Note: the PDK is modified. The flow below ran on ASAP7 with modified .lib files, in which the cells' delays, pin capacitances and power were randomly rescaled. The results are therefore not those of the original ASAP7. The other PDK files (.lef, .gds, wire RC) are unchanged.

**config.mk**
```make
export PLATFORM = asap7
export DESIGN_NAME = tp_transpose_unskew
export DESIGN_NICKNAME = d
export VERILOG_FILES = /design/src/rtl/tp_ntt_pkg.sv /design/src/rtl/tp_lane_rotate.sv /design/src/rtl/tp_transpose_unskew.sv
export SDC_FILE = /design/constraint.sdc
export NUM_CORES = 1
export LEC_CHECK = 0
export ABC_AREA = 1
export ABC_CLOCK_PERIOD_IN_PS = 1162
export BC_NLDM_LIB_FILES = /design/modified/asap7sc7p5t_AO_RVT_FF_nldm_211120.lib /design/modified/asap7sc7p5t_INVBUF_RVT_FF_nldm_220122.lib /design/modified/asap7sc7p5t_OA_RVT_FF_nldm_211120.lib /design/modified/asap7sc7p5t_SIMPLE_RVT_FF_nldm_211120.lib /design/modified/asap7sc7p5t_SEQ_RVT_FF_nldm_220123.lib
export CAP_MARGIN = 20
export CORE_ASPECT_RATIO = 1.1
export CORE_MARGIN = 1
export CORE_UTILIZATION = 45
export CORNER = BC
export CTS_CLUSTER_SIZE = 16
export DETAILED_ROUTE_END_ITERATION = 12
export DONT_BUFFER_PORTS = 1
export PLACE_DENSITY = 0.65
export SETUP_SLACK_MARGIN = 10.0
export SLEW_MARGIN = 10
export SYNTH_ARGS = -nofsm -noshare
export SYNTH_HDL_FRONTEND = slang
export SYNTH_HIERARCHICAL = 1
export SYNTH_MINIMUM_KEEP_SIZE = 0
export SYNTH_SLANG_ARGS = --single-unit
```
**constraint.sdc**
```tcl
# times in ps, capacitances in fF
create_clock -name clk -period 1162 [get_ports clk]
set_clock_uncertainty 10 [all_clocks]
set_input_delay 174.3 -clock clk [delete_from_list [all_inputs] [get_ports clk]]
set_output_delay 174.3 -clock clk [all_outputs]
set_load 2 [all_outputs]
```
**src/rtl/tp_ntt_pkg.sv**
```systemverilog
// Shared TP-NTT helpers: block geometry derivation and MSB-first lane packing.
package tp_ntt_pkg;

  function automatic int unsigned calc_s(input int unsigned n1, input int unsigned n2,
                                         input int unsigned tp);
    return (n1 * n2) / tp;
  endfunction

  function automatic int unsigned calc_cw(input int unsigned s);
    return $clog2(s) + 1;
  endfunction

  function automatic int unsigned rot_width(input int unsigned tp);
    return (tp > 1) ? $clog2(tp) : 1;
  endfunction

  // Lane 0 occupies the most significant slice of a packed word.
  function automatic int unsigned lane_lsb(input int unsigned lane, input int unsigned tp,
                                           input int unsigned logq);
    return (tp - 1 - lane) * logq;
  endfunction

endpackage

```
**src/rtl/tp_lane_rotate.sv**
```systemverilog
// Combinational lane rotator: dout lane i takes din lane (i+rot) mod TP.
module tp_lane_rotate
  import tp_ntt_pkg::*;
#(
  parameter int unsigned TP   = 8,
  parameter int unsigned LOGQ = 32
) (
  input  logic [LOGQ*TP-1:0]       din,
  input  logic [rot_width(TP)-1:0] rot,
  output logic [LOGQ*TP-1:0]       dout
);

  always_comb begin
    dout = '0;
    for (int unsigned i = 0; i < TP; i++) begin
      dout[lane_lsb(i, TP, LOGQ) +: LOGQ] =
        din[lane_lsb((i + 32'(rot)) % TP, TP, LOGQ) +: LOGQ];
    end
  end

endmodule

```
**src/rtl/tp_transpose_unskew.sv**
```systemverilog
// Transpose read-side receiver: tracks the generator's beat counter, delays the
// rotation to match address and memory latency, and un-rotates bank words.
module tp_transpose_unskew
  import tp_ntt_pkg::*;
#(
  parameter int unsigned n1     = 8,
  parameter int unsigned n2     = 2,
  parameter int unsigned TP     = 8,
  parameter int unsigned LOGQ   = 32,
  parameter int unsigned RD_LAT = 1
) (
  input  logic               clk,
  input  logic               rst,
  input  logic               start,
  input  logic [LOGQ*TP-1:0] rd_data,
  output logic [LOGQ*TP-1:0] out_data,
  output logic               out_valid,
  output logic               out_last,
  output logic               busy
);

  localparam int unsigned S     = calc_s(n1, n2, TP);
  localparam int unsigned CW    = calc_cw(S);
  localparam int unsigned RW    = rot_width(TP);
  localparam int unsigned DEPTH = RD_LAT + 2;
  localparam logic [CW-1:0] RMASK = CW'(S - 1);

  typedef struct packed {
    logic          valid;
    logic [RW-1:0] r;
    logic          last;
  } beat_t;

  logic               st_q;
  logic [CW-1:0]      ctr;
  logic [CW-1:0]      r_full;
  beat_t              issue;
  beat_t              dl [DEPTH];
  logic               dl_any;
  logic [LOGQ*TP-1:0] rot_data;

  always_comb begin
    r_full      = ctr & RMASK;
    issue.valid = st_q;
    issue.r     = RW'(r_full);
    issue.last  = (r_full == RMASK);
  end

  // ctr is never cleared on idle so it stays in lock-step with the address generator.
  always_ff @(posedge clk or posedge rst) begin
    if (rst) begin
      st_q <= 1'b0;
      ctr  <= '0;
    end else begin
      st_q <= start;
      if (st_q) begin
        ctr <= ctr + CW'(1);
      end
    end
  end

  // Stage 0 is the issue register; the remaining RD_LAT+1 stages cover the
  // generator's address register and the bank read latency.
  always_ff @(posedge clk or posedge rst) begin
    if (rst) begin
      for (int unsigned i = 0; i < DEPTH; i++) begin
        dl[i] <= '0;
      end
    end else begin
      dl[0] <= issue;
      for (int unsigned i = 1; i < DEPTH; i++) begin
        dl[i] <= dl[i-1];
      end
    end
  end

  always_comb begin
    dl_any = 1'b0;
    for (int unsigned i = 0; i < DEPTH; i++) begin
      dl_any = dl_any | dl[i].valid;
    end
  end

  tp_lane_rotate #(
    .TP   (TP),
    .LOGQ (LOGQ)
  ) u_rotate (
    .din  (rd_data),
    .rot  (dl[DEPTH-1].r),
    .dout (rot_data)
  );

  always_ff @(posedge clk or posedge rst) begin
    if (rst) begin
      out_data  <= '0;
      out_valid <= 1'b0;
      out_last  <= 1'b0;
    end else if (dl[DEPTH-1].valid) begin
      out_data  <= rot_data;
      out_valid <= 1'b1;
      out_last  <= dl[DEPTH-1].last;
    end else begin
      out_valid <= 1'b0;
      out_last  <= 1'b0;
    end
  end

  assign busy = st_q | dl_any | out_valid;

endmodule

```
**asap7_excerpts/config.mk**
```make
# Excerpt of asap7/config.mk
# A value set with ?= is a default, which the design's own settings replace.
export DONT_USE_CELLS          = *x1p*_ASAP7* *xp*_ASAP7*
export DONT_USE_CELLS          += SDF* ICG*
export IO_PLACER_H             ?= M4
export IO_PLACER_V             ?= M5
export MIN_ROUTING_LAYER       ?= M2
export MIN_CLK_ROUTING_LAYER   ?= M4
export MAX_ROUTING_LAYER       ?= M7
```
**asap7_excerpts/tech.lef**
```lef
# Excerpt of asap7/lef/asap7_tech_1x_201209.lef
LAYER M2
  TYPE ROUTING ;
  DIRECTION HORIZONTAL ;
  WIDTH 0.018 ;
  PITCH 0.045 0.036 ;
END M2
LAYER M3
  TYPE ROUTING ;
  DIRECTION VERTICAL ;
  PITCH 0.036 ;
  WIDTH 0.018 ;
END M3
LAYER M4
  TYPE ROUTING ;
  DIRECTION HORIZONTAL ;
  PITCH 0.048 ;
  WIDTH 0.024 ;
END M4
LAYER M5
  TYPE ROUTING ;
  DIRECTION VERTICAL ;
  PITCH 0.048 ;
  WIDTH 0.024 ;
END M5
LAYER M6
  TYPE ROUTING ;
  DIRECTION HORIZONTAL ;
  PITCH 0.064 ;
  WIDTH 0.032 ;
END M6
LAYER M7
  TYPE ROUTING ;
  DIRECTION VERTICAL ;
  PITCH 0.064 ;
  WIDTH 0.032 ;
  TYPE ROUTING ;
  DIRECTION VERTICAL ;
END M7
# Excerpt of asap7/lef/asap7sc7p5t_28_R_1x_220121a.lef
SITE asap7sc7p5t
  CLASS CORE ;
  SIZE 0.054 BY 0.270 ;
END asap7sc7p5t
```
**asap7_excerpts/setRC.tcl**
```tcl
# Excerpt of asap7/setRC.tcl
# Resistance in kohm and capacitance in fF, per um of wire. Final timing uses extracted values instead.
set_layer_rc -layer M2 -resistance 4.62311E-02 -capacitance 1.84542E-01
set_layer_rc -layer M3 -resistance 3.63251E-02 -capacitance 1.53955E-01
set_layer_rc -layer M4 -resistance 2.03083E-02 -capacitance 1.89434E-01
set_layer_rc -layer M5 -resistance 1.93005E-02 -capacitance 1.71593E-01
set_layer_rc -layer M6 -resistance 1.18619E-02 -capacitance 1.76146E-01
set_layer_rc -layer M7 -resistance 1.25311E-02 -capacitance 1.47030E-01
set_wire_rc -signal -resistance 3.23151E-02 -capacitance 1.73323E-01
set_wire_rc -clock -resistance 5.13971E-02 -capacitance 1.44549E-01
```
**asap7_excerpts/modified/cells.lib**
```liberty
/* modified .lib: these are not the original PDK's values */
/* An excerpt, not the whole library; the values are the modified ones that the flow read. It holds,
   for a selection of cell families, the type with the most total area after synthesis (run 1). It
   also covers part of the worst setup path after synthesis (run 1). Some of that path's arcs have
   their delay table, with only the index points near the path's slews and loads. The other tables
   are samples, cut to their first index points. Units and nominal conditions, the same in each
   file, are given once. Everything else is left out. */
/* /design/modified/asap7sc7p5t_AO_RVT_FF_nldm_211120.lib (modified) */
library (asap7sc7p5t_AO_RVT_FF_nldm_211120) {
  delay_model : table_lookup;
  capacitive_load_unit (1,ff);
  leakage_power_unit : "1pW";
  time_unit : "1ps";
  voltage_unit : "1V";
  input_threshold_pct_fall : 50;
  input_threshold_pct_rise : 50;
  nom_voltage : 0.77;
  output_threshold_pct_fall : 50;
  output_threshold_pct_rise : 50;
  slew_lower_threshold_pct_fall : 10;
  slew_lower_threshold_pct_rise : 10;
  slew_upper_threshold_pct_fall : 90;
  slew_upper_threshold_pct_rise : 90;
  lu_table_template (delay_template_7x7_x1) {
    variable_1 : input_net_transition;
    variable_2 : total_output_net_capacitance;
  }
  power_lut_template (power_template_7x7_x1) {
    variable_1 : input_transition_time;
    variable_2 : total_output_net_capacitance;
  }
  cell (AOI21x1_ASAP7_75t_R) {
    area : 0.11664;
    leakage_power () {
      value : 210.869;
    }
    pin (Y) {
      direction : output;
      function : "(!A1 * !B) + (!A2 * !B)";
      timing () {
        related_pin : "A1";
        timing_sense : negative_unate;
        timing_type : combinational;
        cell_rise (delay_template_7x7_x1) {
          index_1 ("5, 10");
          index_2 ("0.36, 0.72");
          values ( \
            "7.04241, 8.26516", \
            "8.15185, 9.51118" \
          );
        }
      }
      internal_power () {
        related_pin : "B";
        when : "(!A1 * !A2)";
        rise_power (power_template_7x7_x1) {
          index_1 ("5, 10");
          index_2 ("0.36, 0.72, 1.44");
          values ( \
            "0.318304, 0.32299, 0.327861", \
            "0.312947, 0.315547, 0.320134" \
          );
        }
      }
    }
    pin (A1) {
      direction : input;
      capacitance : 1.05382;
    }
    pin (A2) {
      direction : input;
      capacitance : 0.926304;
    }
    pin (B) {
      direction : input;
      capacitance : 1.05538;
    }
  }
}
/* /design/modified/asap7sc7p5t_INVBUF_RVT_FF_nldm_220122.lib (modified) */
library (asap7sc7p5t_INVBUF_RVT_FF_nldm_211120) {
  lu_table_template (delay_template_7x7_x1) {
    variable_1 : input_net_transition;
    variable_2 : total_output_net_capacitance;
  }
  cell (BUFx2_ASAP7_75t_R) {
    area : 0.0729;
    pin (Y) {
      direction : output;
      function : "A";
      timing () {
        related_pin : "A";
        timing_sense : positive_unate;
        timing_type : combinational;
        cell_fall (delay_template_7x7_x1) {
          index_1 ("40, 80");
          index_2 ("1.44, 2.88, 5.76");
          values ( \
            "24.9753, 27.537, 31.8077", \
            "32.1922, 34.954, 39.3424" \
          );
        }
      }
    }
    pin (A) {
      direction : input;
      capacitance : 0.68091;
    }
  }
  cell (BUFx4f_ASAP7_75t_R) {
    area : 0.11664;
    leakage_power () {
      value : 426.195;
    }
    pin (Y) {
      direction : output;
      function : "A";
    }
    pin (A) {
      direction : input;
      capacitance : 1.28614;
    }
  }
  cell (INVx1_ASAP7_75t_R) {
    area : 0.04374;
    leakage_power () {
      value : 67.5155;
    }
    pin (Y) {
      direction : output;
      function : "!A";
      timing () {
        related_pin : "A";
        timing_sense : negative_unate;
        timing_type : combinational;
        cell_rise (delay_template_7x7_x1) {
          index_1 ("5, 10");
          index_2 ("0.72, 1.44, 2.88");
          values ( \
            "6.641, 9.16615, 14.1108", \
            "8.53086, 11.3164, 16.2388" \
          );
        }
      }
    }
    pin (A) {
      direction : input;
      capacitance : 0.60167;
    }
  }
}
/* /design/modified/asap7sc7p5t_SIMPLE_RVT_FF_nldm_211120.lib (modified) */
library (asap7sc7p5t_SIMPLE_RVT_FF_nldm_250407) {
  lu_table_template (delay_template_7x7) {
    variable_1 : input_net_transition;
    variable_2 : total_output_net_capacitance;
  }
  power_lut_template (power_template_7x7) {
    variable_1 : input_transition_time;
    variable_2 : total_output_net_capacitance;
  }
  cell (AND2x2_ASAP7_75t_R) {
    area : 0.08748;
    cell_leakage_power : 180.037;
    leakage_power () {
      value : 180.037;
    }
    pin (Y) {
      direction : output;
      function : "(A * B)";
      timing () {
        related_pin : "A";
        timing_sense : positive_unate;
        timing_type : combinational;
        cell_fall (delay_template_7x7) {
          index_1 ("20, 40");
          index_2 ("1.44, 2.88, 5.76");
          values ( \
            "18.2304, 20.3073, 23.8436", \
            "23.0751, 25.2435, 28.8569" \
          );
        }
      }
    }
    pin (A) {
      direction : input;
      capacitance : 0.520285;
    }
    pin (B) {
      direction : input;
      capacitance : 0.53085;
    }
  }
  cell (NAND2x1_ASAP7_75t_R) {
    area : 0.08748;
    cell_leakage_power : 99.311;
    leakage_power () {
      value : 99.311;
    }
    pin (Y) {
      direction : output;
      function : "(!A) + (!B)";
      timing () {
        related_pin : "A";
        timing_sense : negative_unate;
        timing_type : combinational;
        cell_rise (delay_template_7x7) {
          index_1 ("5, 10");
          index_2 ("1.44, 2.88, 5.76");
          values ( \
            "10.8305, 15.1507, 23.6376", \
            "12.6631, 17.0127, 25.5309" \
          );
        }
      }
      internal_power () {
        related_pin : "B";
        rise_power (power_template_7x7) {
          index_1 ("5, 10, 20");
          index_2 ("0.72, 1.44");
          values ( \
            "0.246042, 0.269004", \
            "0.224405, 0.244327", \
            "0.216756, 0.228674" \
          );
        }
      }
    }
    pin (A) {
      direction : input;
      capacitance : 0.820025;
    }
    pin (B) {
      direction : input;
      capacitance : 0.821218;
    }
  }
  cell (NOR2x1_ASAP7_75t_R) {
    area : 0.08748;
    cell_leakage_power : 67.4332;
    leakage_power () {
      value : 67.4332;
    }
    pin (Y) {
      direction : output;
      function : "(!A * !B)";
      timing () {
        related_pin : "A";
        timing_sense : negative_unate;
        timing_type : combinational;
        cell_rise (delay_template_7x7) {
          index_1 ("5, 10, 20");
          index_2 ("0.72, 1.44");
          values ( \
            "9.95342, 12.7246", \
            "11.7413, 14.6009", \
            "14.0446, 17.4541" \
          );
        }
      }
    }
    pin (A) {
      direction : input;
      capacitance : 0.860658;
    }
    pin (B) {
      direction : input;
      capacitance : 0.87231;
    }
  }
  cell (TIEHIx1_ASAP7_75t_R) {
    area : 0.04374;
    cell_leakage_power : 1.89401;
    leakage_power () {
      value : 1.89401;
    }
    pin (H) {
      direction : output;
      function : "1";
    }
  }
  cell (XOR2x2_ASAP7_75t_R) {
    area : 0.16038;
    cell_leakage_power : 400.609;
    leakage_power () {
      value : 400.609;
    }
    pin (Y) {
      direction : output;
      function : "(A * !B) + (!A * B)";
      timing () {
        related_pin : "A";
        timing_sense : non_unate;
        timing_type : combinational;
        cell_rise (delay_template_7x7) {
          index_1 ("5, 10, 20");
          index_2 ("1.44, 2.88, 5.76");
          values ( \
            "35.6758, 39.6685, 46.4653", \
            "37.9419, 41.9411, 48.7365", \
            "41.8831, 45.8856, 52.6853" \
          );
        }
      }
    }
    pin (A) {
      direction : input;
      capacitance : 1.03566;
    }
    pin (B) {
      direction : input;
      capacitance : 1.12501;
    }
  }
}
/* /design/modified/asap7sc7p5t_SEQ_RVT_FF_nldm_220123.lib (modified) */
library (asap7sc7p5t_SEQ_RVT_FF_nldm_220123) {
  lu_table_template (delay_template_7x7) {
    variable_1 : input_net_transition;
    variable_2 : total_output_net_capacitance;
  }
  power_lut_template (passive_power_template_7x1) {
    variable_1 : input_transition_time;
  }
  cell (DFFASRHQNx1_ASAP7_75t_R) {
    area : 0.37908;
    leakage_power () {
      value : 356.555;
    }
    pin (QN) {
      direction : output;
      function : "IQN";
      timing () {
        related_pin : "CLK";
        timing_sense : non_unate;
        timing_type : rising_edge;
        cell_fall (delay_template_7x7) {
          index_1 ("5, 10");
          index_2 ("5.76, 11.52");
          values ( \
            "89.6599, 114.362", \
            "92.1006, 116.802" \
          );
        }
      }
    }
    pin (CLK) {
      direction : input;
      capacitance : 0.477994;
      internal_power () {
        when : "(!D * !RESETN * !SETN * !QN)";
        rise_power (passive_power_template_7x1) {
          index_1 ("5, 10");
          values ( \
            "0.37464, 0.369219" \
          );
        }
      }
    }
    pin (D) {
      direction : input;
      capacitance : 0.592258;
    }
    pin (RESETN) {
      direction : input;
      capacitance : 0.762764;
    }
    pin (SETN) {
      direction : input;
      capacitance : 1.10624;
    }
    ff (IQN,IQNN) {
      clear : "!SETN";
      clocked_on : "CLK";
      next_state : "!D";
      preset : "!RESETN";
    }
  }
}
```
# results with the modified .lib
### Word level (Yosys, flattened, before mapping)

Cells that the tools add are included.

* register bits: 267
* latch bits: 0
* bits in writable memories: 0
* memory bits (read-only): 0
* bits of input ports: 259
* output and inout bits: 259
* logic and storage cells: 41
* memories kept: 0

* add/sub/neg operators: 16
* multiply operators: 0
* divide/modulo/power cells: 0
* order comparisons: 0
* eq/ne operators: 0
* shifts and indexed selects: 8
* multiplexer cells: 2
* bitwise logic cells: 4
* reductions and logical operators: 0

Operator list (number)
* 256-bit by 33-bit variable part select with 32-bit output: 8
* 3-bit by 3-bit subtractor with 4-bit output (first input constant): 7
* 3-bit by 1-bit adder with 3-bit output (first input constant): 4
* 2-bit by 1-bit adder with 3-bit output (first input constant): 2
* 1-bit OR: 4
* 3-bit by 1-bit subtractor with 4-bit output (first input constant): 1
* 1-bit by 1-bit adder with 2-bit output (first input constant): 1
* 2-bit by 1-bit adder with 2-bit output (second input constant): 1
* 1-bit two-way mux: 2

### Logic depth before layout (Yosys ltp)

Gate-level depths: netlist (run 1).

* word-level depth: 4
* depth in mapped cells: 12
* gate-level depth less buffers: 10

### Cells and area by module

The synthesis (run 1) kept the hierarchy.

Modules (own cells, without submodules)
* tp_lane_rotate: instances 1, cells an instance 2572, area each 261.915 um^2, sequential area each 0.000 um^2
* tp_transpose_unskew: instances 1, cells an instance 1364, area each 181.988 um^2, sequential area each 100.835 um^2

### Worst setup path before layout (run 1)

No wires, ideal clock.

* kind: register to output
* start: register dl[4] (netlist bit)
* end: output port busy
* arrival time: 159.1 ps
* data required time: 977.7 ps
* setup slack: 818.6 ps
* stages on the path, launching flop included: 4
* path buffers: 1
* cells stage by stage: DFFASRHQNx1 > BUFx2 > AND2x2 > NAND2x1

* cells in the longest elaborated chain, start to end: 3

RTL lines
* start: declaration: line tp_transpose_unskew.sv:38 `beat_t dl [DEPTH];`
* start signal: indexed assignment: line tp_transpose_unskew.sv:72 `dl[i] <= dl[i-1];`
* 1-bit OR: line tp_transpose_unskew.sv:80 `dl_any = dl_any | dl[i].valid;`
* 1-bit OR (2 in a row): line tp_transpose_unskew.sv:108 `assign busy = st_q | dl_any | out_valid;`
* end: declaration: line tp_transpose_unskew.sv:19 `output logic busy`

No other way between the ends.

### Worst setup path in the final report (run 1)

* start: register dl[1] (netlist bit)
* end: register out_data[130]

* cells in the longest elaborated chain, start to end: 3

RTL lines
* 2-bit by 1-bit adder with 3-bit output: line tp_lane_rotate.sv:17 `din[lane_lsb((i + 32'(rot)) % TP, TP, LOGQ) +: LOGQ];`
* 3-bit by 3-bit subtractor with 4-bit output: line tp_ntt_pkg.sv:20 `return (tp - 1 - lane) * logq;`
* 256-bit by 33-bit variable part select with 32-bit output: line tp_lane_rotate.sv:17
* via rot_data[130]: line tp_transpose_unskew.sv:40 `logic [LOGQ*TP-1:0] rot_data;`
* end signal: assignment: line tp_transpose_unskew.sv:99 `out_data <= rot_data;`
* end: declaration: line tp_transpose_unskew.sv:16 `output logic [LOGQ*TP-1:0] out_data,`

The timed path passes the listed nets, and every way through them passes these cells.
A chain may end at the register's enable or synchronous reset.

### The excerpt's cells in the synthesized netlist (run 1)

Instances and area
* NAND2x1: number 1345, area of all instances 117.661 um^2
* DFFASRHQNx1: number 266, area of all instances 100.835 um^2
* AOI21x1: number 514, area of all instances 59.953 um^2
* INVx1: number 651, area of all instances 28.475 um^2
* AND2x2: number 325, area of all instances 28.431 um^2
* NOR2x1: number 129, area of all instances 11.285 um^2
* BUFx4f: number 59, area of all instances 6.882 um^2
* BUFx2: number 66, area of all instances 4.811 um^2
* XOR2x2: number 1, area of all instances 0.160 um^2
* TIEHIx1: number 1, area of all instances 0.044 um^2
* types not in the excerpt (9): number 579, area of all instances 85.366 um^2
* all cells: number 3936, area of all instances 443.903 um^2

### Cell delays on the worst setup path before layout (run 1)

No wires, ideal clock.

* kind: register to output
* launch clock arrival: 0.0 ps

Arcs
* DFFASRHQNx1: timing arc CLK->QN, edge in and out rise->fall, input transition 0.0 ps, load 6.78 fF, cell delay 91.6 ps
* BUFx2: timing arc A->Y, edge in and out fall->fall, input transition 71.7 ps, load 5.45 fF, cell delay 37.3 ps
* AND2x2: timing arc A->Y, edge in and out fall->fall, input transition 20.1 ps, load 0.79 fF, cell delay 17.3 ps
* NAND2x1: timing arc A->Y, edge in and out fall->rise, input transition 6.2 ps, load 2.00 fF, cell delay 12.9 ps

* arrival time: 159.1 ps
* data required time: 977.7 ps
* setup slack: 818.6 ps

# results with the modified .lib
==> flow_summary.toml, run 1 <==
[outcome]
status = "finished clean"

[global_route]
grt_pass1_vias = 28344
grt_overflow = 0
grt_pass1_wl_microns = 17900
grt_max_degree = 147
grt_usage_pct = 13.3

[clock_tree]
postCtsSetupRepairBufs = 0
cts_made_buffers = 20
h-tree-depth = 1
clk_path_buf_depth = 3
cts_tree = "done"
cts_sinks = 266
holdBufCountCts = 0
clkLatencyLatePin_ps = 83
root_buffer = "BUFx8"
cts_resized = 0
clkTransAtPathRegs_ps = 12

[logic_synthesis]
ys_async_sr_fraction_pct = 100
synth_cell_types = 19
yosysTopAreaCell = "NAND2x1"
syn_area_per_cell_sq_um = 0.113
synth_most_common_cell = "NAND2x1"
synthesis.instances = 3936
synth_ff_type = "DFFASRHQNx1"
synth_top_area_share_pct = 26.5
synth_area_sq_um = 444
yosys_warnings = 33
yosys-top-cells-count = "1345 x NAND2x1, 651 x INVx1, 514 x AOI21x1"
synthTopCellsByArea = "NAND2x1 27%, DFFASRHQNx1 23%, NAND3x1 14%"
synth_seq_cells = 266
ys_seq_area_share_pct = 22.7

[power]
power_mw = 3.03
power_leakage_nw = 448
peakVddDrop_mv = 3.41
power_density_nw_per_um2 = 6700

[routing]
drt_iter0_markers = 561
antenna_left = 0
wl_per_cell_microns = 2.92
detail_route.vias_per_cell = 6.96
drtPass1Iterations = 4
drc = 0
routed_wl_microns = 12600
num_vias = 30074

[placed_design]
gp_congestion = 0.620
place_hpwl_microns = 9860
placed_area_sq_um = 443
io_buffers = 0

[setup_path]
critical_path.slowest_cell = "BUFx3"
worstReg2RegStart = "dl[1]$_DFF_PP0_"
worst-path-max-fanout = 76
slowest_delay_ps = 81
r2r_end = "out_data[130]$_DFFE_PP0P_"
crit_top_cell = "BUFx16f"
arrival_ps = 630
worstSetupEndpointType = "flop"
cp-start-kind = "flop"
critPathRequiredTime_ps = 1212
crit_chain = "INVx3 -> BUFx6f -> BUFx16f -> BUFx16f -> BUFx3 -> AND2x2 -> AOI21x1 -> BUFx3 -> BUFx16f -> NAND2x1 -> NAND2x2 -> INVx1 -> AOI21x1"
reg2reg_depth = 13
regToRegSetupSlack_ps = 582
worstSetupPathType = "flop to flop"

[floorplanning]
dieArea_sq_um = 1120
coreArea_sq_um = 977
num_rows = 121
fp.dieH_microns = 34.9
start_util_pct = 45.4
ioPinCount = 518
die_x_microns = 31.9

[sta]
worst_pin_slew_ps = 316
maxSlewHeadroom_pct = 1.24
fin_crit_sh_pct = 49.9
final_max_slew_viol_count = 0
fin_tns_setup_ps = 0
min_period_ps = 580
hold_viol_final = 0
setup_viol = 0
rsz0062_at_grt = "no"
fmax_ghz = 1.72

[min_path]
min_path_type = "flop to flop"
holdCritStartpoint = "dl[6]$_DFF_PP0_"
worstHoldPathCells = 1
holdPathEnd = "dl[1]$_DFF_PP0_"

[layout]
nNetsFinal = 4274
multiInputGateArea_sq_um = 290
n_fill_cell = 5585
num_antenna_cells = 0
area_growth_pct = 1.71
drive_gt1_share_pct = 11.3
post-route-cell-area_sq_um = 451
regArea_sq_um = 101

[run]
cap_violations = 0
-- critical path: cells and delay by family, from the launching register on --
| family | cells | cell delay, ps |
|---|---|---|
| flip-flops | 1 | 77 |
| AO/OA/AOI/OAI | 2 | 16 |
| buffers and inverters | 8 | 261 |
| AND/OR/NAND/NOR | 3 | 69 |
-- sequential cells by signal, summed over array words and instances, names as in the netlist --
signal     flops
dl             6
out_valid      1
st_q           1
out_data     256
ctr            1
out_last       1
-- worst max path at each step --
stage / from / to / slack (ps) / depth (start not counted)
after floorplan: rst / ctr[0]$_DFFE_PP0P_ / 390 / 1
after global placement: dl[4]$_DFF_PP0_ / out_data[130]$_DFFE_PP0P_ / 636 / 4
after detailed placement: dl[4]$_DFF_PP0_ / out_data[66]$_DFFE_PP0P_ / 628 / 4
after CTS: dl[4]$_DFF_PP0_ / out_data[68]$_DFFE_PP0P_ / 618 / 4
after global routing: dl[1]$_DFF_PP0_ / out_data[2]$_DFFE_PP0P_ / 580 / 13
final: dl[1]$_DFF_PP0_ / out_data[130]$_DFFE_PP0P_ / 582 / 13
-- kinds of logic after synthesis --
family	Yosys count	share of synthesized area [%]
AND/OR/NAND/NOR	2260	51.8
buffers and inverters	893	11.9
AO/OA/AOI/OAI	514	13.5
flip-flops	266	22.7
other	2	0.0197
XOR/XNOR	1	0.0361
-- cells in the final DEF (no fill, tap or decap), types with 3 or more instances in the layout --
cell,count
BUFx8,3
NAND2x1,1345
TIELOx1,6
BUFx3,12
AND2x2,325
TIEHIx1,266
AOI21x1,514
BUFx16f,24
NAND2x2,75
INVx3,3
BUFx6f,8
NOR2x1,129
INVx1,649
NAND3x1,385
DFFASRHQNx1,266
-- layout make-up --
class / instances / share of cell area (%)
Sequential cell: 266 / 22.3
Inverter: 654 / 6.43
Tap cell: 303 / 1.96
Clock buffer: 22 / 1.42
Multi-Input combinational cell: 2775 / 64.3
Clock inverter: 1 / 0.0161
Tie cell: 272 / 2.64
Timing Repair Buffer: 26 / 0.917
-- metrics by stage --
| step | util [%] | setup WS [ps] | hold slack, ps | cells |
|---|---|---|---|---|
| after floorplan | - | 390 | 38.4 | 4206 |
| final | 46.2 | 582 | 38.8 | 4319 |
| after global routing | 46.2 | 580 | 40.2 | 4319 |
| after global placement | 45.3 | 636 | 38.7 | 4289 |
| after detailed placement | 45.3 | 628 | 38.8 | 4290 |
| after CTS | 46.0 | 618 | 39.1 | 4313 |
-- layer usage --
metal,vias to the layer above,routed length (microns),global-route usage [%]
M7,-,0,0
M6,0,9,0
M5,8,786,4.77
M4,339,1680,8.50
M3,1412,6680,30.2
M2,16617,3470,21.2
M1,11698,-,-
-- power by group --
part,internal [mW],leakage (nW),total [mW],switching [mW]
Clock,0.258,15.8,0.390,0.132
Combinational,0.778,372,1.96,1.19
Sequential,0.595,60.7,0.673,0.0788
Total,1.63,448,3.03,1.40
No activity file was read; power rests on OpenSTA's default activity.
==> run 2: changes to the inputs <==
--- a/config.mk
+++ b/config.mk
@@ -5,8 +5,8 @@
 export SDC_FILE = /design/constraint.sdc
 export NUM_CORES = 1
 export LEC_CHECK = 0
-export ABC_AREA = 1
-export ABC_CLOCK_PERIOD_IN_PS = 1162
+export ABC_AREA = 0
+export ABC_CLOCK_PERIOD_IN_PS = 530
 export BC_NLDM_LIB_FILES = /design/modified/asap7sc7p5t_AO_RVT_FF_nldm_211120.lib /design/modified/asap7sc7p5t_INVBUF_RVT_FF_nldm_220122.lib /design/modified/asap7sc7p5t_OA_RVT_FF_nldm_211120.lib /design/modified/asap7sc7p5t_SIMPLE_RVT_FF_nldm_211120.lib /design/modified/asap7sc7p5t_SEQ_RVT_FF_nldm_220123.lib
 export CAP_MARGIN = 20
 export CORE_ASPECT_RATIO = 1.1
@@ -16,7 +16,7 @@
 export CTS_CLUSTER_SIZE = 16
 export DETAILED_ROUTE_END_ITERATION = 12
 export DONT_BUFFER_PORTS = 1
-export PLACE_DENSITY = 0.65
+export PLACE_DENSITY = 0.67
 export SETUP_SLACK_MARGIN = 10.0
 export SLEW_MARGIN = 10
 export SYNTH_ARGS = -nofsm -noshare
==> constraint.sdc (replaced) <==
# times in ps, capacitances in fF
create_clock -name clk -period 530 [get_ports clk]
set_clock_uncertainty 10 [all_clocks]
set_input_delay 79.5 -clock clk [delete_from_list [all_inputs] [get_ports clk]]
set_output_delay 79.5 -clock clk [all_outputs]
set_load 2 [all_outputs]
# results with the modified .lib
==> flow_summary.toml, run 2 <==
[sta]
fmax_ghz = 2.54
worst_pin_slew_ps = 212
hold_viol_final = 0
min_period_ps = 394
fin_tns_setup_ps = 0
setup_viol = 0
fin_crit_sh_pct = 74.3
maxSlewHeadroom_pct = 33.8
rsz0062_at_grt = "no"
final_max_slew_viol_count = 0

[setup_path]
arrival_ps = 437
crit_chain = "INVx3 -> BUFx6f -> OA211x2 -> AOI21x1 -> AO221x2 -> OA21x2"
path_buf_inv = 2
worstReg2RegStart = "dl[1]$_DFF_PP0_"
critical_path.slowest_cell = "OA211x2"
worst-path-max-fanout = 148
cp-start-kind = "flop"
r2r_end = "out_data[5]$_DFFE_PP0P_"
cpLargestDelayFamily = "compound AO/OA/AOI/OAI gates"
regToRegSetupSlack_ps = 136
reg2reg_depth = 6
worstSetupEndpointType = "flop"
worstSetupPathType = "flop to flop"
slowest_delay_ps = 83
critPathRequiredTime_ps = 574

[global_route]
grt_usage_pct = 15.3
use_m2_pct = 25.2
grt_max_degree = 161
grt_busiest_layer = "M3"
grt_use_m4_pct = 8.23
grtUsagem3_pct = 33.4
grt_pass1_vias = 23049
grt_pass1_wl_microns = 15200
grt_overflow = 0

[routing]
antenna_left = 0
wl_per_cell_microns = 3.98
detail_route.vias_per_cell = 9.37
drtPass1Iterations = 7
routed_wl_microns = 11100
num_vias = 26131
drt_iter0_markers = 933
drc = 0

[power]
pwr-share-seq_pct = 28.4
peakVddDrop_mv = 5.04
power_density_nw_per_um2 = 14200
swShare_pct = 38.3
power_leakage_nw = 309
net-switching-power_mw = 1.81
pwr-share-comb_pct = 53.7
clockPowerShare_pct = 17.9
p_int_mw = 2.91

[floorplanning]
num_rows = 103
ioPinCount = 518
dieArea_sq_um = 830
coreArea_sq_um = 710
die_x_microns = 27.6
start_util_pct = 45.6
fp.dieH_microns = 30.1

[layout]
regArea_sq_um = 101
post-route-cell-area_sq_um = 332
multiInputGateArea_sq_um = 189
num_antenna_cells = 0
drive_gt1_share_pct = 26.5
layout_commonest_cell = "INVx1"
nNetsFinal = 2789
largest_reg_flops = 256
area_growth_pct = 2.60
n_fill_cell = 3746
largest_register = "out_data"
mostFrequentLayoutCells = "298 x INVx1, 288 x NAND2x1, 266 x DFFASRHQNx1, 266 x TIEHIx1, 261 x AND2x2"
largestRegisters = "out_data: 256 flops, dl: 6 flops"

[logic_synthesis]
ys_seq_area_share_pct = 31.2
synth_ff_type = "DFFASRHQNx1"
yosys-top-cells-count = "301 x INVx1, 288 x NAND2x1, 266 x DFFASRHQNx1"
synth_top_area_share_pct = 31.2
synthTopCellsByArea = "DFFASRHQNx1 31%, AOI21x1 8.1%, AOI221x1 8.1%"
synth_most_common_cell = "INVx1"
yosys_warnings = 33
synthesis.instances = 2471
syn_area_per_cell_sq_um = 0.131
synth_cell_types = 28
synth_seq_cells = 266
synth_area_sq_um = 324
yosysTopAreaCell = "DFFASRHQNx1"
ys_async_sr_fraction_pct = 100

[run]
cap_violations = 0

[clock_tree]
cts_sinks = 266
root_buffer = "BUFx8"
clkTransAtPathRegs_ps = 13
cts_tree = "done"
h-tree-depth = 1
cts_made_buffers = 20
clk_path_buf_depth = 3
clkLatencyLatePin_ps = 80

[placed_design]
io_buffers = 0
place_hpwl_microns = 8210
gp_congestion = 0.635
placed_area_sq_um = 325

[min_path]
min_path_type = "input pin to asynchronous set/reset pin"

[outcome]
status = "finished clean"
==> run 2: cell types whose count changed after synthesis, sizes merged, moves of 14 or more <==
cell,delta
AO221,+128
AO21,+32
OA211,+64
BUF,+14
AND2,-63
NAND2,-1132
AO32,+128
NOR2,-126
AOI21,-290
AO22,+128
NAND3,-385
OA21,+256
INV,-351
AOI221,+128
==> run 2: power groups by stage <==
stage	combinational [mW]	sequential (mW)	clock (mW)
5_1_grt	2.62	1.35	0.869
3_5_place_dp	2.46	1.36	0
2_1_floorplan	2.27	1.34	0
3_3_place_gp	2.43	1.36	0
6_report	2.53	1.34	0.845
4_1_cts	2.46	1.34	0.848
==> run 2: logic make-up (layout without fill, tap and decap cells) <==
family,after synthesis,count (layout),share of synthesized area (%)
AO/OA/AOI/OAI,1088,1088,43.1
XOR/XNOR,5,5,0.248
buffers and inverters,556,349,10.4
flip-flops,266,266,31.2
other,2,268,0.0270
AND/OR/NAND/NOR,554,554,15.0
==> run 2: timing repair <==
item                      in CTS  in global routing
hold endpoints to repair      85                  0
hold buffers                   4                  0
resized for setup              0                  0
setup buffers                  0                  0
==> run 2: how the worst max path moves through the flow <==
stage / from / endpoint / slack (ps) / depth (start not counted)
after global placement: dl[1]$_DFF_PP0_ / out_data[140]$_DFFE_PP0P_ / 158 / 5
final: dl[1]$_DFF_PP0_ / out_data[5]$_DFFE_PP0P_ / 136 / 6
after detailed placement: dl[1]$_DFF_PP0_ / out_data[140]$_DFFE_PP0P_ / 157 / 5
after global routing: dl[1]$_DFF_PP0_ / out_data[140]$_DFFE_PP0P_ / 135 / 5
after floorplan: rst / ctr[0]$_DFFE_PP0P_ / 154 / 1
after CTS: dl[1]$_DFF_PP0_ / out_data[140]$_DFFE_PP0P_ / 148 / 5
==> run 2: metrics by stage <==
stage / cells / setup slack [ps] / hold slack (ps) / power [mW] / util (%)
2_1_floorplan: 2737 / 154 / 38.4 / 3.61 / -
6_report: 2788 / 136 / 6.49 / 4.72 / 46.7
4_1_cts: 2787 / 148 / 6.49 / 4.65 / 46.7
5_1_grt: 2788 / 135 / 5.46 / 4.84 / 46.7
3_3_place_gp: 2761 / 158 / 39.2 / 3.79 / 45.8
3_5_place_dp: 2761 / 157 / 39.4 / 3.82 / 45.8
==> run 2: routing by layer <==
layer  wire (microns)  vias to the layer above
M3               5570                     2467
M7                  7                        -
M1                  -                     8754
M2               2820                    14375
M6                  3                        6
M5               1010                       14
M4               1680                      515
==> run 2: layout make-up <==
cell class	instances	share of cell area, %
tie cells	268	3.53
inverters	303	4.05
well taps	258	2.27
repair buffers	24	0.966
flip-flops and latches	266	30.4
clock inverters	1	0.0307
clock buffers	21	1.90
multi-input cells	1647	56.9
==> run 3: changes to the inputs <==
--- a/config.mk
+++ b/config.mk
@@ -6,7 +6,7 @@
 export NUM_CORES = 1
 export LEC_CHECK = 0
 export ABC_AREA = 0
-export ABC_CLOCK_PERIOD_IN_PS = 530
+export ABC_CLOCK_PERIOD_IN_PS = 360
 export BC_NLDM_LIB_FILES = /design/modified/asap7sc7p5t_AO_RVT_FF_nldm_211120.lib /design/modified/asap7sc7p5t_INVBUF_RVT_FF_nldm_220122.lib /design/modified/asap7sc7p5t_OA_RVT_FF_nldm_211120.lib /design/modified/asap7sc7p5t_SIMPLE_RVT_FF_nldm_211120.lib /design/modified/asap7sc7p5t_SEQ_RVT_FF_nldm_220123.lib
 export CAP_MARGIN = 20
 export CORE_ASPECT_RATIO = 1.1
==> constraint.sdc (replaced) <==
# times in ps, capacitances in fF
create_clock -name clk -period 360 [get_ports clk]
set_clock_uncertainty 10 [all_clocks]
set_input_delay 54 -clock clk [delete_from_list [all_inputs] [get_ports clk]]
set_output_delay 54 -clock clk [all_outputs]
set_load 2 [all_outputs]
# results with the modified .lib
==> flow_summary.toml, run 3 (same netlist as run 2, synthesis figures left out) <==
[layout]
largest_register = "out_data"
post-route-cell-area_sq_um = 335
fin_util_pct = 47.2
area_growth_pct = 3.49
drive_gt1_share_pct = 27.5
largestRegisters = "out_data: 256 flops, dl: 6 flops"
largest_reg_flops = 256
instances_no_fill = 2823
nNetsFinal = 2824
num_antenna_cells = 0
mostFrequentLayoutCells = "298 x INVx1, 288 x NAND2x1, 266 x DFFASRHQNx1, 266 x TIEHIx1, 261 x AND2x2"
layout_commonest_cell = "INVx1"

[global_route]
grt_usage_pct = 15.4
grt_pass1_vias = 22970
grt_overflow = 0
grt_pass1_wl_microns = 15300
grt_max_degree = 161

[floorplanning]
start_util_pct = 45.6
fp.dieH_microns = 30.1
num_rows = 103
die_x_microns = 27.6
ioPinCount = 518
dieArea_sq_um = 830
coreArea_sq_um = 710

[power]
power_leakage_nw = 314
power_mw = 6.96
peakVddDrop_mv = 9.53
power_density_nw_per_um2 = 20800

[routing]
routed_wl_microns = 11200
detail_route.vias_per_cell = 9.28
m3_length_microns = 5580
wl_per_cell_microns = 3.98
num_vias = 26206
route.m4.wl_microns = 1890
drc = 0
drt_iter0_markers = 817
wl_m2_microns = 2690
antenna_left = 0
drtPass1Iterations = 8

[min_path]
min_path_type = "input pin to asynchronous set/reset pin"

[clock_tree]
cts_sinks = 266
clkLatencyLatePin_ps = 81
cts_made_buffers = 20
clkTransAtPathRegs_ps = 13
postCtsSetupRepairBufs = 0
cts_tree = "done"
cts_resized = 0
root_buffer = "BUFx8"
h-tree-depth = 1
clk_path_buf_depth = 3

[sta]
hold_viol_final = 1
worst_pin_slew_ps = 237
timing.hold.ws_ps = -3.38
fmax_ghz = 2.88
final_max_slew_viol_count = 0
fin_tns_setup_ps = 0
setup_viol = 0
min_period_ps = 347
timing.final.ws_setup_ps = 12.6
maxSlewHeadroom_pct = 25.9
rsz0062_at_grt = "no"
fin_crit_sh_pct = 96.5

[setup_path]
worstSetupPathType = "flop to flop"
slowest_delay_ps = 77
critPathRequiredTime_ps = 406
crit_chain = "INVx3 -> BUFx6f -> OA211x2 -> AOI21x1 -> AO221x2 -> OA21x2"
cp-start-kind = "flop"
worstSetupEndpointType = "flop"
critical_path.slowest_cell = "DFFASRHQNx1"
arrival_ps = 393
reg2reg_depth = 6
worst-path-max-fanout = 71

[outcome]
violations = "negative hold slack"
status = "finished, violations left"

[placed_design]
place_hpwl_microns = 8420
gp_congestion = 0.641
placed_area_sq_um = 327
dpl_worst_slack_ps = 35.8
io_buffers = 0
post-place-cells = 2776

[run]
cap_violations = 0
==> run 3: changes by cell type in the layout (fill, tap and decap cells not counted) <==
| cell | change |
|---|---|
| BUFx24 | -1 |
| BUFx6f | +12 |
| BUFx2 | +21 |
| BUFx3 | +4 |
| BUFx16f | -1 |
==> run 3: routing by layer <==
metal	part of all wire, %	GRT usage, %
M2	24	24.4
M3	50	33.4
M4	17	9.69
M5	9.6	8.29
M6	0.053	0
M7	0	0
==> run 3: where the power goes <==
| part | switching (mW) | total, mW | internal [mW] | leakage (nW) |
|---|---|---|---|---|
| Sequential | 0.236 | 1.97 | 1.74 | 60.5 |
| Clock | 0.433 | 1.25 | 0.818 | 15.7 |
| Combinational | 2.01 | 3.73 | 1.72 | 237 |
==> run 3: final cells by class <==
class	instances	area [sq um]
well taps	258	7.52
tie cells	268	11.7
flip-flops and latches	266	101
repair buffers	59	6.08
clock inverters	1	0.102
multi-input cells	1647	189
fillers	3675	375
clock buffers	21	6.30
inverters	303	13.5
==> run 3: worst max-delay path: cells and delay by family, from the launching register on <==
kind | cells | cell delay (ps)
compound gates | 4 | 140
buf+inv | 2 | 57
flops | 1 | 77
==> run 3: worst paths after layout <==
path | end | slack, ps | startpoint
setup reg to reg | out_data[159]$_DFFE_PP0P_ | 13 | dl[1]$_DFF_PP0_
setup / recovery | out_data[159]$_DFFE_PP0P_ | 13 | dl[1]$_DFF_PP0_
hold reg to reg | dl[4]$_DFF_PP0_ | 37 | dl[9]$_DFF_PP0_
min in group clk | out_data[250]$_DFFE_PP0P_ | 5 | rd_data[250]
hold / removal | out_data[83]$_DFFE_PP0P_ | -3 | rst
max in group asynchronous | out_data[99]$_DFFE_PP0P_ | 238 | rst
==> run 3: repair_timing <==
item,4_1_cts,5_1_grt
endpoints found under the hold margin,79,0
hold buffers,25,0
setup endpoints to repair,0,0
